==> src/rtl/boreal_pkt_pkg.sv <==
// Shared definitions for the boreal HID packet link: framing constants,
// byte positions, state encodings and the packet checksum.
package boreal_pkt_pkg;

   localparam logic [7:0] SYNC_BYTE = 8'hA5;
   localparam int         PKT_LEN   = 8;

   localparam logic [2:0] IDX_DX_L = 3'd1;
   localparam logic [2:0] IDX_DX_H = 3'd2;
   localparam logic [2:0] IDX_DY_L = 3'd3;
   localparam logic [2:0] IDX_DY_H = 3'd4;
   localparam logic [2:0] IDX_BTN  = 3'd5;
   localparam logic [2:0] IDX_SEQ  = 3'd6;
   localparam logic [2:0] IDX_CSUM = 3'(PKT_LEN - 1);

   typedef enum logic [1:0] {
      BYTE_IDLE,
      BYTE_START,
      BYTE_DATA,
      BYTE_STOP
   } byte_state_e;

   typedef enum logic [1:0] {
      FR_HUNT,
      FR_COLLECT,
      FR_CHECK
   } frame_state_e;

   // payload[7:0] is packet byte 1, payload[47:40] is packet byte 6
   function automatic logic [7:0] pkt_csum(input logic [47:0] payload);
      logic [7:0] s;
      s = 8'h00;
      for (int i = 0; i < 6; i++) begin
         s = s + payload[i*8 +: 8];
      end
      return s;
   endfunction

endpackage

==> src/rtl/boreal_uart_rx_byte.sv <==
// 8N1 UART byte receiver: 2-flop synchroniser, mid-bit sampling FSM,
// one-cycle byte_valid / frame_err pulses.
module boreal_uart_rx_byte
   import boreal_pkt_pkg::*;
#(
   parameter int CLKS_PER_BIT = 868
) (
   input  logic       clk_i,
   input  logic       rst_n_i,
   input  logic       uart_rx_i,
   output logic       byte_valid_o,
   output logic [7:0] byte_data_o,
   output logic       frame_err_o
);

   localparam int             CW       = $clog2(CLKS_PER_BIT);
   localparam logic [CW-1:0]  FULL_CNT = CW'(CLKS_PER_BIT - 1);
   localparam logic [CW-1:0]  HALF_CNT = CW'(CLKS_PER_BIT / 2 - 1);

   logic          sync1_q, sync2_q;
   byte_state_e   state_q, state_d;
   logic [CW-1:0] cnt_q, cnt_d;
   logic [2:0]    bit_q, bit_d;
   logic [7:0]    shift_q, shift_d;
   logic          valid_q, valid_d;
   logic          ferr_q, ferr_d;
   logic          rx_s;

   assign rx_s = sync2_q;

   always_comb begin
      state_d = state_q;
      cnt_d   = cnt_q + CW'(1);
      bit_d   = bit_q;
      shift_d = shift_q;
      valid_d = 1'b0;
      ferr_d  = 1'b0;
      case (state_q)
         BYTE_IDLE: begin
            cnt_d = '0;
            if (!rx_s) state_d = BYTE_START;
         end
         BYTE_START: begin
            // A start bit that is gone by mid-bit was a glitch.
            if (cnt_q == HALF_CNT) begin
               cnt_d   = '0;
               bit_d   = 3'd0;
               state_d = rx_s ? BYTE_IDLE : BYTE_DATA;
            end
         end
         BYTE_DATA: begin
            if (cnt_q == FULL_CNT) begin
               cnt_d   = '0;
               shift_d = {rx_s, shift_q[7:1]};
               bit_d   = bit_q + 3'd1;
               if (bit_q == 3'd7) state_d = BYTE_STOP;
            end
         end
         BYTE_STOP: begin
            if (cnt_q == FULL_CNT) begin
               cnt_d   = '0;
               valid_d = rx_s;
               ferr_d  = !rx_s;
               state_d = BYTE_IDLE;
            end
         end
         default: state_d = BYTE_IDLE;
      endcase
   end

   always_ff @(posedge clk_i or negedge rst_n_i) begin
      if (!rst_n_i) begin
         sync1_q <= 1'b1;
         sync2_q <= 1'b1;
         state_q <= BYTE_IDLE;
         cnt_q   <= '0;
         bit_q   <= 3'd0;
         shift_q <= 8'h00;
         valid_q <= 1'b0;
         ferr_q  <= 1'b0;
      end else begin
         sync1_q <= uart_rx_i;
         sync2_q <= sync1_q;
         state_q <= state_d;
         cnt_q   <= cnt_d;
         bit_q   <= bit_d;
         shift_q <= shift_d;
         valid_q <= valid_d;
         ferr_q  <= ferr_d;
      end
   end

   assign byte_valid_o = valid_q;
   assign byte_data_o  = shift_q;
   assign frame_err_o  = ferr_q;

endmodule

==> src/rtl/boreal_hid_packet_rx.sv <==
// Host-side HID packet receiver: frames 8-byte A5-led packets from the UART
// byte stream, verifies the checksum, tracks sequence gaps and error counts.
module boreal_hid_packet_rx
   import boreal_pkt_pkg::*;
#(
   parameter int CLKS_PER_BIT = 868,
   parameter int TIMEOUT_BITS = 20
) (
   input  logic        clk,
   input  logic        rst_n,
   input  logic        uart_rx,
   output logic        pkt_valid,
   output logic [15:0] pkt_dx,
   output logic [15:0] pkt_dy,
   output logic [7:0]  pkt_buttons,
   output logic [7:0]  pkt_seq,
   output logic        seq_gap,
   output logic [15:0] csum_err_cnt,
   output logic [15:0] frame_err_cnt,
   output logic        rx_busy
);

   localparam int            TMO_CYCLES = TIMEOUT_BITS * CLKS_PER_BIT;
   localparam int            TW         = $clog2(TMO_CYCLES + 1);
   localparam logic [TW-1:0] TMO_LAST   = TW'(TMO_CYCLES - 1);

   logic         byte_valid;
   logic [7:0]   byte_data;
   logic         frame_err;

   frame_state_e state_q, state_d;
   logic [2:0]   idx_q;
   logic [7:0]   sum_q;
   logic [TW-1:0] tmo_q;
   logic [15:0]  dx_q, dy_q;
   logic [7:0]   btn_q, seq_q, csum_q;
   logic         first_q;
   logic [7:0]   last_seq_q;
   logic         tmo_hit, csum_ok;
   logic [7:0]   next_seq;

   boreal_uart_rx_byte #(
      .CLKS_PER_BIT(CLKS_PER_BIT)
   ) u_byte (
      .clk_i       (clk),
      .rst_n_i     (rst_n),
      .uart_rx_i   (uart_rx),
      .byte_valid_o(byte_valid),
      .byte_data_o (byte_data),
      .frame_err_o (frame_err)
   );

   assign tmo_hit  = (tmo_q == TMO_LAST);
   assign csum_ok  = (csum_q == sum_q);
   assign next_seq = last_seq_q + 8'd1;
   assign rx_busy  = (state_q != FR_HUNT);

   always_comb begin
      state_d = state_q;
      case (state_q)
         FR_HUNT:    if (byte_valid && byte_data == SYNC_BYTE) state_d = FR_COLLECT;
         FR_COLLECT: begin
            if (byte_valid && idx_q == IDX_CSUM) state_d = FR_CHECK;
            else if (tmo_hit)                    state_d = FR_HUNT;
         end
         FR_CHECK:   state_d = FR_HUNT;
         default:    state_d = FR_HUNT;
      endcase
      if (frame_err) state_d = FR_HUNT;
   end

   always_ff @(posedge clk or negedge rst_n) begin
      if (!rst_n) state_q <= FR_HUNT;
      else        state_q <= state_d;
   end

   always_ff @(posedge clk or negedge rst_n) begin
      if (!rst_n) begin
         idx_q         <= IDX_DX_L;
         sum_q         <= 8'h00;
         tmo_q         <= '0;
         dx_q          <= 16'h0000;
         dy_q          <= 16'h0000;
         btn_q         <= 8'h00;
         seq_q         <= 8'h00;
         csum_q        <= 8'h00;
         first_q       <= 1'b1;
         last_seq_q    <= 8'h00;
         pkt_valid     <= 1'b0;
         pkt_dx        <= 16'h0000;
         pkt_dy        <= 16'h0000;
         pkt_buttons   <= 8'h00;
         pkt_seq       <= 8'h00;
         seq_gap       <= 1'b0;
         csum_err_cnt  <= 16'h0000;
         frame_err_cnt <= 16'h0000;
      end else begin
         pkt_valid <= 1'b0;

         if (state_q == FR_COLLECT && !byte_valid) tmo_q <= tmo_q + TW'(1);
         else                                      tmo_q <= '0;

         if (state_q == FR_HUNT) begin
            idx_q <= IDX_DX_L;
            sum_q <= 8'h00;
         end

         // Inside the payload every byte is data, including 0xA5.
         if (state_q == FR_COLLECT && byte_valid) begin
            idx_q <= idx_q + 3'd1;
            if (idx_q != IDX_CSUM) sum_q <= sum_q + byte_data;
            case (idx_q)
               IDX_DX_L: dx_q[7:0]  <= byte_data;
               IDX_DX_H: dx_q[15:8] <= byte_data;
               IDX_DY_L: dy_q[7:0]  <= byte_data;
               IDX_DY_H: dy_q[15:8] <= byte_data;
               IDX_BTN:  btn_q      <= byte_data;
               IDX_SEQ:  seq_q      <= byte_data;
               IDX_CSUM: csum_q     <= byte_data;
               default: ;
            endcase
         end

         if (state_q == FR_CHECK) begin
            if (csum_ok) begin
               pkt_valid   <= 1'b1;
               pkt_dx      <= dx_q;
               pkt_dy      <= dy_q;
               pkt_buttons <= btn_q;
               pkt_seq     <= seq_q;
               seq_gap     <= !first_q && (seq_q != next_seq);
               first_q     <= 1'b0;
               last_seq_q  <= seq_q;
            end else if (csum_err_cnt != 16'hFFFF) begin
               csum_err_cnt <= csum_err_cnt + 16'd1;
            end
         end

         if (frame_err && frame_err_cnt != 16'hFFFF) begin
            frame_err_cnt <= frame_err_cnt + 16'd1;
         end
      end
   end

endmodule

==> config.mk <==
export PLATFORM = ihp-sg13g2
export DESIGN_NAME = boreal_hid_packet_rx
export DESIGN_NICKNAME = d
export VERILOG_FILES = /design/src/rtl/boreal_pkt_pkg.sv /design/src/rtl/boreal_uart_rx_byte.sv /design/src/rtl/boreal_hid_packet_rx.sv
export SDC_FILE = /design/constraint.sdc
export NUM_CORES = 1
export LEC_CHECK = 0
export BUFFER_PORTS_ARGS = -buffer_cell sg13g2_buf_2
export CORE_MARGIN = 17
export CORE_UTILIZATION = 50
export DETAILED_ROUTE_END_ITERATION = 10
export GPL_ROUTABILITY_DRIVEN = 0
export PLACE_DENSITY = 0.83
export SLEW_MARGIN = 40
export SYNTH_ARGS = -nofsm -noshare
export SYNTH_HDL_FRONTEND = slang
export SYNTH_SLANG_ARGS = --single-unit
==> constraint.sdc <==
create_clock -name clk -period 2.7 [get_ports clk]
set_input_delay 0.27 -clock clk [delete_from_list [all_inputs] [get_ports clk]]
set_output_delay 0.27 -clock clk [all_outputs]
set_load 0.02 [all_outputs]
==> summary.md, run 1 <==
| Metric | Value |
|---|---|
| Largest family of logic cells by synthesized area | `multiplexers` |
| Final setup margin | `0.9874 ns` |
| Core Box Area | `30800 um^2` |
| I/O pin count | `86` |
| Worst hold path class | `flip-flop to flip-flop` |
| WL final | `25240 um` |
| Number of diodes | `0` |
| Commonest cells after routing, fill and taps aside | `dfrbpq_1 (194), mux2_1 (114), buf_2 (86)` |
| Setup slack at placement | `1.022 ns` |
| Post-CTS sizing | `0` |
| Initial antenna violation count | `0` |
| DRC violations left | `0` |
| Final #Nets | `882` |
| First-pass GRT wire length | `39610 um` |
| Tot GR Track Use | `0.07558` |
| Die ar. | `44800 um^2` |
| Crit-path max FO | `8` |
| Synth Net Count | `732` |
| Die height | `211.7 um` |
| Via Count | `5628` |
| Vias per cell | `6.403` |
| Max clock buf depth | `3` |
| Sequential-to-total area share from yosys stat | `0.6022` |
| Kind of critical path | `flip-flop to flip-flop` |
| Reg2reg path depth | `6` |
| Cells after synthesis | `729` |
| Top Metal Used | `Metal4` |
| Die Width | `211.7 um` |
| CP Capture Type | `flip-flop` |
| Worst skew pair latency | `0.37 ns` |
| RR Endpoint | `pkt_dx[7]` |
| Startpoint types | `flip-flop` |
| Post-CTS Setup Bufs | `0` |
| Power Density | `370.6 nW/um^2` |
| CP arrival | `1.96 ns` |
| Tap cells | `0` |
| Commonest non-fill, non-tap cell in the layout | `dfrbpq_1` |
| Netlist cell types | `34` |
| Port bufs | `85` |
| Max-slew violations | `0` |
| Final Hold Vio Count | `0` |
| Layout Area Growth over Synthesis | `14.23%` |
| Syn Area/Cell | `21.65 um^2` |
| Worst-margin pin slew | `0.7217 ns` |
| Clock slew at reported path FFs | `0.03 ns` |
| DR WL Metal4 | `618 um` |
| Setup Skew | `0.009182 ns` |
| Reg2reg setup slack | `0.99 ns` |
| Post-Syn Area | `15780 um^2` |
| Via count of the first global-routing pass | `5787` |
| Sink Count | `194` |
| Wire length per cell | `28.71 um` |
| WL Metal3 | `11020 um` |
| Fraction of layout cells with a size suffix above 1 | `0.1615` |
| CTS root buf | `buf_8` |
| Crit path time final | `1.713 ns` |
| CTS H-tree depth | `5` |
| Xor and xnor area share after synthesis | `0.06714` |
| Compound-gate portion of the synthesized area | `0.03517` |
| # Max-Cap Violations | `0` |
| Status | `finished with violations` |
| Hold path endpoint | `u_byte.rx_s` |
| Largest net degree at the start of global routing | `17` |
| Total negative slack | `0 ns` |
| CTS tree | `done` |
| Final Cycle Share | `0.6343` |
| Wire length on Metal2 | `13600 um` |
| FMAX | `583.9 MHz` |
| DRT iter0 DRCs | `248` |
| Worst hold start | `u_byte.sync1_q` |
| Initial core utilization | `0.5124` |
| Worst rel slew slack | `0.7122` |
| Synth Register Bits | `194` |
| WHS | `0.2011 ns` |
| Max-fanout violation count | `1` |
| Pleak | `0.9289 uW` |
| RSZ-0062 raised after global routing | `false` |
| Post-cts hold buffer count | `1` |
| GRT overflow | `0` |
| Final count of negative-setup-slack endpoints | `0` |
| Failing checks | `fanout limit` |
| WHS Path Cells | `0` |
| Mux cell area share after synthesis | `0.1311` |
| Cts bufs inserted | `49` |
| Filler cells | `1470` |
| Detail Placement HPWL | `18040 um` |
| Max VDD drop | `7.404 mV` |
| Iteration count of the initial detailed-routing pass | `4` |
| RR Startpoint | `sum_q[3]` |
| WP data required | `2.95 ns` |
| Post-synthesis simple-gate area fraction | `0.1260` |
| Synth Warn # | `1` |
| Routed Antenna Nets | `0` |
| # rows | `46` |
-- critical path, cell delays in order (launching register included) --
cell      delay [ns]
dfrbpq_1        0.23
xnor2_1         0.12
nand4_1         0.17
nor4_1          0.39
buf_4           0.26
buf_1           0.21
mux2_1          0.21
-- power by group --
part	switching (uW)	internal, uW
combinational	78.9	34.6
sequential	23.3	3930
clock	859	1760
total	961	5720
-- sequential cells by signal, indices dropped and copies added (netlist names), 10 cells and up --
name	cells
u_byte.cnt_q	10
dy_q	16
dx_q	16
frame_err_cnt	16
tmo_q	15
pkt_dy	16
csum_err_cnt	16
pkt_dx	16
-- kinds of logic (layout without fill, tap and decap cells) --
group                  after synthesis  in the layout
AO/OA/AOI/OAI                       54             54
XOR/XNOR                            73             73
buffers and inverters               68            218
flip-flops                         194            194
multiplexers                       114            114
AND/OR/NAND/NOR                    226            226
-- cell type report --
cell class,count,area [um^2],share of cell area
sequential,194,9504,0.5272
clock buffer,49,1504,0.08343
timing repair buffer,141,1196,0.06632
clock inverter,2,10.89,0.0006039
inverter,26,141.5,0.007850
multi-input combinational,467,5672,0.3146
-- cell usage after synthesis, drive strengths merged --
library cell	count	area, um^2
nor2b	10	94.35
and3	4	50.80
a221oi	6	87.09
buf	42	464.5
and2	15	136.1
xnor2	46	667.7
o21ai	25	226.8
xor2	27	391.9
a22oi	4	43.39
or3	1	12.70
dfrbpq	194	9504
nand3	23	208.7
nand3b	3	38.10
mux2	114	2068
and4	5	72.58
nor4	6	76.20
a21oi	12	108.9
nand2	48	352.0
or4	2	30.84
or2	5	45.36
a21o	7	88.91
nand4	19	206.8
nor3	15	136.1
nand2b	7	63.50
nor2	63	464.5
inv	26	141.5
-- layer usage --
layer   vias to the layer above  track usage
Metal1                     2954            -
Metal2                     2555       0.1930
Metal3                      119       0.1168
Metal4                        0    0.0009864
Metal5                        -            0
-- stage by stage --
| step | util | cell area [um^2] | total power, uW | std cells |
|---|---|---|---|---|
| 2_1_floorplan | - | 15780 | 4037 | 729 |
| 3_3_place_gp | 0.5356 | 16500 | 4094 | 827 |
| 3_5_place_dp | 0.5356 | 16500 | 4095 | 827 |
| 4_1_cts | 0.5854 | 18030 | 6696 | 879 |
| 5_1_grt | 0.5854 | 18030 | 6833 | 879 |
| 6_report | 0.5854 | 18030 | 6681 | 879 |
-- how the worst max path moves through the flow --
stage / startpoint / end / slack (ns) / depth (start not counted)
CTS: sum_q[7] / pkt_dx[7] / 1.00 / 6
global route: sum_q[5] / last_seq_q[0] / 0.85 / 6
global placement: sum_q[5] / pkt_dx[6] / 1.11 / 6
detailed placement: sum_q[3] / pkt_dx[11] / 1.02 / 6
floorplan: csum_err_cnt[7] / csum_err_cnt[9] / 1.39 / 8
finish: sum_q[3] / pkt_dx[7] / 0.99 / 6
(Power assumes the default switching activity.)
==> run 2, diff against run 1 <==
--- a/config.mk
+++ b/config.mk
@@ -10,7 +10,7 @@
 export CORE_UTILIZATION = 50
 export DETAILED_ROUTE_END_ITERATION = 10
 export GPL_ROUTABILITY_DRIVEN = 0
-export PLACE_DENSITY = 0.83
+export PLACE_DENSITY = 0.85
 export SLEW_MARGIN = 40
 export SYNTH_ARGS = -nofsm -noshare
 export SYNTH_HDL_FRONTEND = slang
==> constraint.sdc (replaced) <==
create_clock -name clk -period 1.5 [get_ports clk]
set_input_delay 0.15 -clock clk [delete_from_list [all_inputs] [get_ports clk]]
set_output_delay 0.15 -clock clk [all_outputs]
set_load 0.02 [all_outputs]
==> run 2 against run 1 <==
Net effect: the run still ends with fanout limit unresolved; worst hold slack got worse by 0.034 ns; global-route usage hardly changed; die area is the same; worst setup slack got worse by 0.91 ns; combinational power is 87% higher.
==> summary.md, run 2 (same netlist as run 1, synthesis figures left out) <==
| Metric | Value |
|---|---|
| Status | `finished with violations (unchanged)` |
| Failing checks | `fanout limit (unchanged)` |
| DRC violations left | `0 (unchanged)` |
| Die Width | `211.7 um (unchanged)` |
| Sink Count | `194 (unchanged)` |
| Setup Skew | `0.02412 ns (was 0.009182 ns)` |
| Switch Pwr | `1734 uW (was 960.9 uW)` |
| Max-slew violations | `0 (unchanged)` |
| RSZ-0062 raised after global routing | `false (unchanged)` |
| Wire length per cell | `28.19 um (was 28.71 um)` |
| Commonest cells after routing, fill and taps aside | `dfrbpq_1 (194), mux2_1 (114), buf_2 (104) (was dfrbpq_1 (194), mux2_1 (114), buf_2 (86))` |
| Die height | `211.7 um (unchanged)` |
| Post-Layout Cell Count | `901 (was 879)` |
| CP arrival | `1.67 ns (was 1.96 ns)` |
| Worst-margin pin slew | `0.2892 ns (was 0.7217 ns)` |
| DRT iter0 DRCs | `350 (was 248)` |
| Post-route design area | `18220 um^2 (was 18030 um^2)` |
| I/O pin count | `86 (unchanged)` |
| Dpl cells | `849 (was 827)` |
| Clock network fraction of total power | `0.392 (about the same)` |
| Iteration count of the initial detailed-routing pass | `4 (unchanged)` |
| Port bufs | `85 (unchanged)` |
| WP data required | `1.75 ns (was 2.95 ns)` |
| GRT overflow | `0 (unchanged)` |
| WL final | `25400 um (was 25240 um)` |
| Worst hold path class | `input pin to asynchronous set/reset pin (was flip-flop to flip-flop)` |
| Final count of negative-setup-slack endpoints | `0 (unchanged)` |
| # rows | `46 (unchanged)` |
| Max clock buf depth | `3 (unchanged)` |
| WL Metal3 | `10990 um (was 11020 um)` |
| Clock slew at reported path FFs | `0.03 ns (about the same)` |
| Filler cells | `1436 (was 1470)` |
| First-pass GRT wire length | `39730 um (was 39610 um)` |
| Reg2reg path depth | `7 (was 6)` |
| Switching fraction of total power | `0.1441 (was 0.1438)` |
| Wire length on Metal2 | `13670 um (was 13600 um)` |
| Worst rel slew slack | `0.8846 (was 0.7122)` |
| Reg2reg setup slack | `0.08 ns (was 0.99 ns)` |
| Layout Area Growth over Synthesis | `15.47% (was 14.23%)` |
| Die ar. | `44800 um^2 (unchanged)` |
| Commonest non-fill, non-tap cell in the layout | `dfrbpq_1 (unchanged)` |
| Max VDD drop | `5.954 mV (was 7.404 mV)` |
| Initial core utilization | `0.5124 (unchanged)` |
| Worst skew pair latency | `0.39 ns (was 0.37 ns)` |
| Final #Nets | `904 (was 882)` |
| Cts bufs inserted | `49 (unchanged)` |
| Crit path time final | `1.423 ns (was 1.713 ns)` |
| Cell Int Power | `10300 uW (was 5719 uW)` |
| Largest net degree at the start of global routing | `17 (unchanged)` |
| CTS H-tree depth | `5 (unchanged)` |
| Placed Area | `16680 um^2 (was 16500 um^2)` |
| Post-CTS Setup Bufs | `0 (unchanged)` |
| Crit-path max FO | `6 (was 8)` |
| Core Box Area | `30800 um^2 (unchanged)` |
| Startpoint types | `flip-flop (unchanged)` |
| FMAX | `702.8 MHz (was 583.9 MHz)` |
| Total negative slack | `0 ns (unchanged)` |
| Via count of the first global-routing pass | `5834 (was 5787)` |
| Initial antenna violation count | `0 (unchanged)` |
| Comb pwr share | `0.018 (was 0.017)` |
| Number of diodes | `0 (unchanged)` |
| RR Endpoint | `csum_err_cnt[9] (was pkt_dx[7])` |
| Via Count | `5741 (was 5628)` |
| Max-fanout violation count | `1 (unchanged)` |
| CTS tree | `done (unchanged)` |
| Power Density | `660.5 nW/um^2 (was 370.6 nW/um^2)` |
| # Max-Cap Violations | `0 (unchanged)` |
| Detail Placement HPWL | `18100 um (was 18040 um)` |
| Final Cycle Share | `0.9487 (was 0.6343)` |
| Kind of critical path | `flip-flop to flip-flop (unchanged)` |
| Fraction of layout cells with a size suffix above 1 | `0.1776 (was 0.1615)` |
| DR WL Metal4 | `742 um (was 618 um)` |
| CP Capture Type | `flip-flop (unchanged)` |
| Pleak | `0.9256 uW (was 0.9289 uW)` |
| Tot GR Track Use | `0.07606 (was 0.07558)` |
| RR Startpoint | `csum_err_cnt[7] (was sum_q[3])` |
| CTS root buf | `buf_8 (unchanged)` |
| Final Hold Vio Count | `0 (unchanged)` |
| Routed Antenna Nets | `0 (unchanged)` |
| Tap cells | `0 (unchanged)` |
| Vias per cell | `6.372 (was 6.403)` |
| Sequential share of power | `0.590 (was 0.591)` |
-- run 2: changes by cell type in the layout (fill, tap and decap cells not counted), sizes merged --
cell	previous run	this run
buf	189	211
-- run 2: repair_timing --
item,CTS,global route
endpoints found under the setup margin,0,34
hold endpoints to repair,1,0
gates resized for setup,0,1
hold buffers,1,0
-- run 2: critical path, stage by stage (launching register included) --
cell,delay (ns)
dfrbpq_1,0.23
and4_1,0.22
nand4_1,0.21
nor4_2,0.19
nor2_2,0.12
and2_1,0.15
nand4_1,0.07
xnor2_1,0.09
-- run 2: cell type report --
cell class | instances | area, um^2 | area share
inverter | 26 | 141.5 | 0.007766
clock inverter | 2 | 10.89 | 0.0005974
multi-input combinational | 467 | 5683 | 0.3118
sequential | 194 | 9504 | 0.5215
timing repair buffer | 163 | 1381 | 0.07577
clock buffer | 49 | 1504 | 0.08254
-- run 2: per-layer routing --
metal | track usage | share of wire
Metal2 | 0.1922 | 0.54
Metal5 | 0 | 0
Metal3 | 0.1183 | 0.43
Metal4 | 0.001973 | 0.029
-- run 2: metrics by stage --
step	util	power (uW)	hold WS [ns]	setup WS, ns
final	0.5917	12040	0.1670	0.07702
after global routing	0.5917	12320	0.1554	0.007466
after CTS	0.5914	12080	0.1526	0.03289
after detailed placement	0.5417	7380	0.1903	0.03490
after global placement	0.5417	7375	0.1850	0.06948
after floorplan	-	7266	0.1836	0.1891
-- run 2: worst max path at each step --
stage | from | endpoint | cells past startpoint
3_5_place_dp | sum_q[2] | pkt_dx[3] | 6
4_1_cts | sum_q[2] | pkt_dx[11] | 6
5_1_grt | sum_q[5] | pkt_dy[10] | 6
2_1_floorplan | csum_err_cnt[7] | csum_err_cnt[9] | 8
3_3_place_gp | sum_q[2] | pkt_dx[1] | 6
6_report | csum_err_cnt[7] | csum_err_cnt[9] | 7
-- run 2: power by group through the flow --
stage | Combinational, uW | Sequential (uW) | Clock, uW
after detailed placement | 213 | 7170 | 0
final | 213 | 7110 | 4720
after floorplan | 119 | 7150 | 0
after global placement | 208 | 7170 | 0
after CTS | 216 | 7110 | 4760
after global routing | 238 | 7110 | 4970
==> run 3, diff against run 2 <==
--- a/config.mk
+++ b/config.mk
@@ -7,10 +7,10 @@
 export LEC_CHECK = 0
 export BUFFER_PORTS_ARGS = -buffer_cell sg13g2_buf_2
 export CORE_MARGIN = 17
-export CORE_UTILIZATION = 50
+export CORE_UTILIZATION = 58
 export DETAILED_ROUTE_END_ITERATION = 10
 export GPL_ROUTABILITY_DRIVEN = 0
-export PLACE_DENSITY = 0.85
+export PLACE_DENSITY = 0.92
 export SLEW_MARGIN = 40
 export SYNTH_ARGS = -nofsm -noshare
 export SYNTH_HDL_FRONTEND = slang
==> constraint.sdc (replaced) <==
create_clock -name clk -period 1.32 [get_ports clk]
set_input_delay 0.132 -clock clk [delete_from_list [all_inputs] [get_ports clk]]
set_output_delay 0.132 -clock clk [all_outputs]
set_load 0.02 [all_outputs]
==> run 3 against run 2 <==
Net effect: the flow finishes with violations (fanout limit, setup timing); clock skew fell by 0.0032 ns; design area grew 5.7%; core utilization up 13 points; routed wire length is 30% higher; first-iteration DRC count is 79% higher; worst setup slack lost 0.31 ns; cell count grew 7.0%; sequential cell count stayed put; via count is 15% higher; sequential power increased by 14%; sequential share of layout area is 2.7 points lower; largest power group unchanged.
==> summary.md, run 3 (same netlist as run 1, synthesis figures left out) <==
| Metric | Value |
|---|---|
| Status | `finished with violations (unchanged)` |
| Failing checks | `fanout limit, setup timing (was fanout limit)` |
| Startpoint types | `flip-flop (unchanged)` |
| First-pass GRT wire length | `45400 um (was 39730 um)` |
| Initial core utilization | `0.5897 (was 0.5124)` |
| Dpl cells | `880 (was 849)` |
| Tot GR Track Use | `0.1001 (was 0.07606)` |
| Worst skew pair latency | `0.38 ns (was 0.39 ns)` |
| CTS root buf | `buf_8 (unchanged)` |
| # Max-Cap Violations | `0 (unchanged)` |
| Clock network fraction of total power | `0.395 (was 0.392)` |
| Pleak | `0.6573 uW (was 0.9256 uW)` |
| Switching fraction of total power | `0.1506 (was 0.1441)` |
| Via Count | `6596 (was 5741)` |
| Post-Layout Cell Count | `964 (was 901)` |
| Final Cycle Share | `1.174 (was 0.9487)` |
| Routed Antenna Nets | `0 (unchanged)` |
| DRC violations left | `0 (unchanged)` |
| Cell Int Power | `11730 uW (was 10300 uW)` |
| WP data required | `1.57 ns (was 1.75 ns)` |
| Crit path time final | `1.549 ns (was 1.423 ns)` |
| Kind of critical path | `flip-flop to flip-flop (unchanged)` |
| Metal4 global-route usage | `0.01116 (was 0.001973)` |
| Detail Placement HPWL | `19300 um (was 18100 um)` |
| Final count of negative-setup-slack endpoints | `72 (was 0)` |
| Crit-path max FO | `2 (was 6)` |
| Worst-margin pin slew | `0.3137 ns (was 0.2892 ns)` |
| Vias per cell | `6.842 (was 6.372)` |
| Setup Skew | `0.02090 ns (was 0.02412 ns)` |
| # rows | `43 (was 46)` |
| Via count of the first global-routing pass | `6278 (was 5834)` |
| CP Capture Type | `flip-flop (unchanged)` |
| Fraction of layout cells with a size suffix above 1 | `0.2293 (was 0.1776)` |
| Number of diodes | `0 (unchanged)` |
| Tap cells | `0 (unchanged)` |
| FMAX | `645.5 MHz (was 702.8 MHz)` |
| Worst hold path class | `flip-flop to flip-flop (was input pin to asynchronous set/reset pin)` |
| Die height | `199.0 um (was 211.7 um)` |
| Final #Nets | `967 (was 904)` |
| Largest net degree at the start of global routing | `17 (unchanged)` |
| Commonest non-fill, non-tap cell in the layout | `dfrbpq_1 (unchanged)` |
| CTS H-tree depth | `5 (unchanged)` |
| GR Util Metal2 | `0.2651 (was 0.1922)` |
| Iteration count of the initial detailed-routing pass | `5 (was 4)` |
| Worst rel slew slack | `0.8749 (was 0.8846)` |
| GRT overflow | `0 (unchanged)` |
| Wire length per cell | `34.12 um (was 28.19 um)` |
| CP arrival | `1.80 ns (was 1.67 ns)` |
| Commonest cells after routing, fill and taps aside | `dfrbpq_1 (188), mux2_1 (114), buf_2 (110) (was dfrbpq_1 (194), mux2_1 (114), buf_2 (104))` |
| Cts bufs inserted | `49 (unchanged)` |
| Power Density | `716.8 nW/um^2 (was 660.5 nW/um^2)` |
| Final Hold Vio Count | `0 (unchanged)` |
| Clock slew at reported path FFs | `0.03 ns (about the same)` |
| Port bufs | `85 (unchanged)` |
| Die Width | `199.0 um (was 211.7 um)` |
| Sink Count | `194 (unchanged)` |
| WL final | `32900 um (was 25400 um)` |
| Max-slew violations | `0 (unchanged)` |
| WHS | `0.1936 ns (was 0.1670 ns)` |
| Comb pwr share | `0.020 (was 0.018)` |
| Die ar. | `39580 um^2 (was 44800 um^2)` |
| Max VDD drop | `5.146 mV (was 5.954 mV)` |
| DRT iter0 DRCs | `627 (was 350)` |
| Total negative slack | `-9.515 ns (was 0 ns)` |
| Final setup margin | `-0.2292 ns (was 0.07702 ns)` |
| Sequential share of power | `0.585 (was 0.590)` |
| RSZ-0062 raised after global routing | `true (was false)` |
| I/O pin count | `86 (unchanged)` |
| Layout Area Growth over Synthesis | `22.04% (was 15.47%)` |
| Core Box Area | `26760 um^2 (was 30800 um^2)` |
| Max clock buf depth | `3 (unchanged)` |
| CTS tree | `done (unchanged)` |
| Switch Pwr | `2080 uW (was 1734 uW)` |
| Gr busiest metal | `Metal2 (unchanged)` |
| Initial antenna violation count | `0 (unchanged)` |
| Max-fanout violation count | `1 (unchanged)` |
| GRT Metal3 Usage | `0.1392 (was 0.1183)` |
==> run 3: cell type report <==
cell class | instances | area, um^2
sequential | 194 | 9515
multi-input combinational | 467 | 5782
timing repair buffer | 226 | 2306
fill | 934 | 7501
clock inverter | 2 | 10.89
clock buffer | 49 | 1504
inverter | 26 | 141.5
==> run 3: metrics by stage <==
step	setup WS, ns	area, um^2	util	power, uW
after global placement	-0.004651	17110	0.6393	8393
final	-0.2292	19260	0.7197	13810
after floorplan	0.009113	15780	-	8257
after CTS	-0.03985	18850	0.7043	13730
after global routing	-0.3185	19260	0.7197	14090
after detailed placement	-0.1191	17110	0.6393	8406
==> run 3: timing repair <==
item | in CTS | in global routing
hold buffers | 1 | 1
gates resized for setup | 16 | 44
pin swaps | 21 | 24
setup endpoints to repair | 68 | 90
gates cloned | 0 | 0
endpoints found under the hold margin | 1 | 3
setup buffers | 14 | 17
==> run 3: worst paths after layout <==
path	depth (start not counted)	start	endpoint	slack, ns
max reg2reg	9	sum_q[0]	sum_q[5]	-0.23
min in group asynchronous	2	rst_n	dx_q[5]	0.38
min	0	u_byte.sync1_q	u_byte.rx_s	0.19
min reg2reg	0	u_byte.sync1_q	u_byte.rx_s	0.19
max	9	sum_q[0]	sum_q[5]	-0.23
max in group asynchronous	4	rst_n	pkt_dx[15]	0.41
==> run 3: worst max-delay path, stage by stage, from the launching register on <==
cell	delay, ns
dfrbpq_2	0.19
buf_2	0.08
a22oi_1	0.20
nor2_2	0.09
a221oi_1	0.22
buf_1	0.14
nor2_1	0.06
xnor2_1	0.15
a21o_1	0.17
a21o_1	0.12
==> run 3: power by group through the flow <==
stage | Clock [uW] | Combinational (uW) | Sequential (uW)
floorplan | 0 | 135 | 8120
global placement | 0 | 248 | 8150
detailed placement | 0 | 259 | 8150
CTS | 5390 | 266 | 8080
global route | 5710 | 302 | 8080
finish | 5450 | 277 | 8080
==> run 3: layer usage <==
metal | wire (um) | vias up | part of all wire
Metal2 | 17560 | 3127 | 0.53
Metal5 | 16 | - | 0.00049
Metal3 | 12210 | 343 | 0.37
Metal4 | 3102 | 8 | 0.094
Metal1 | - | 3118 | -
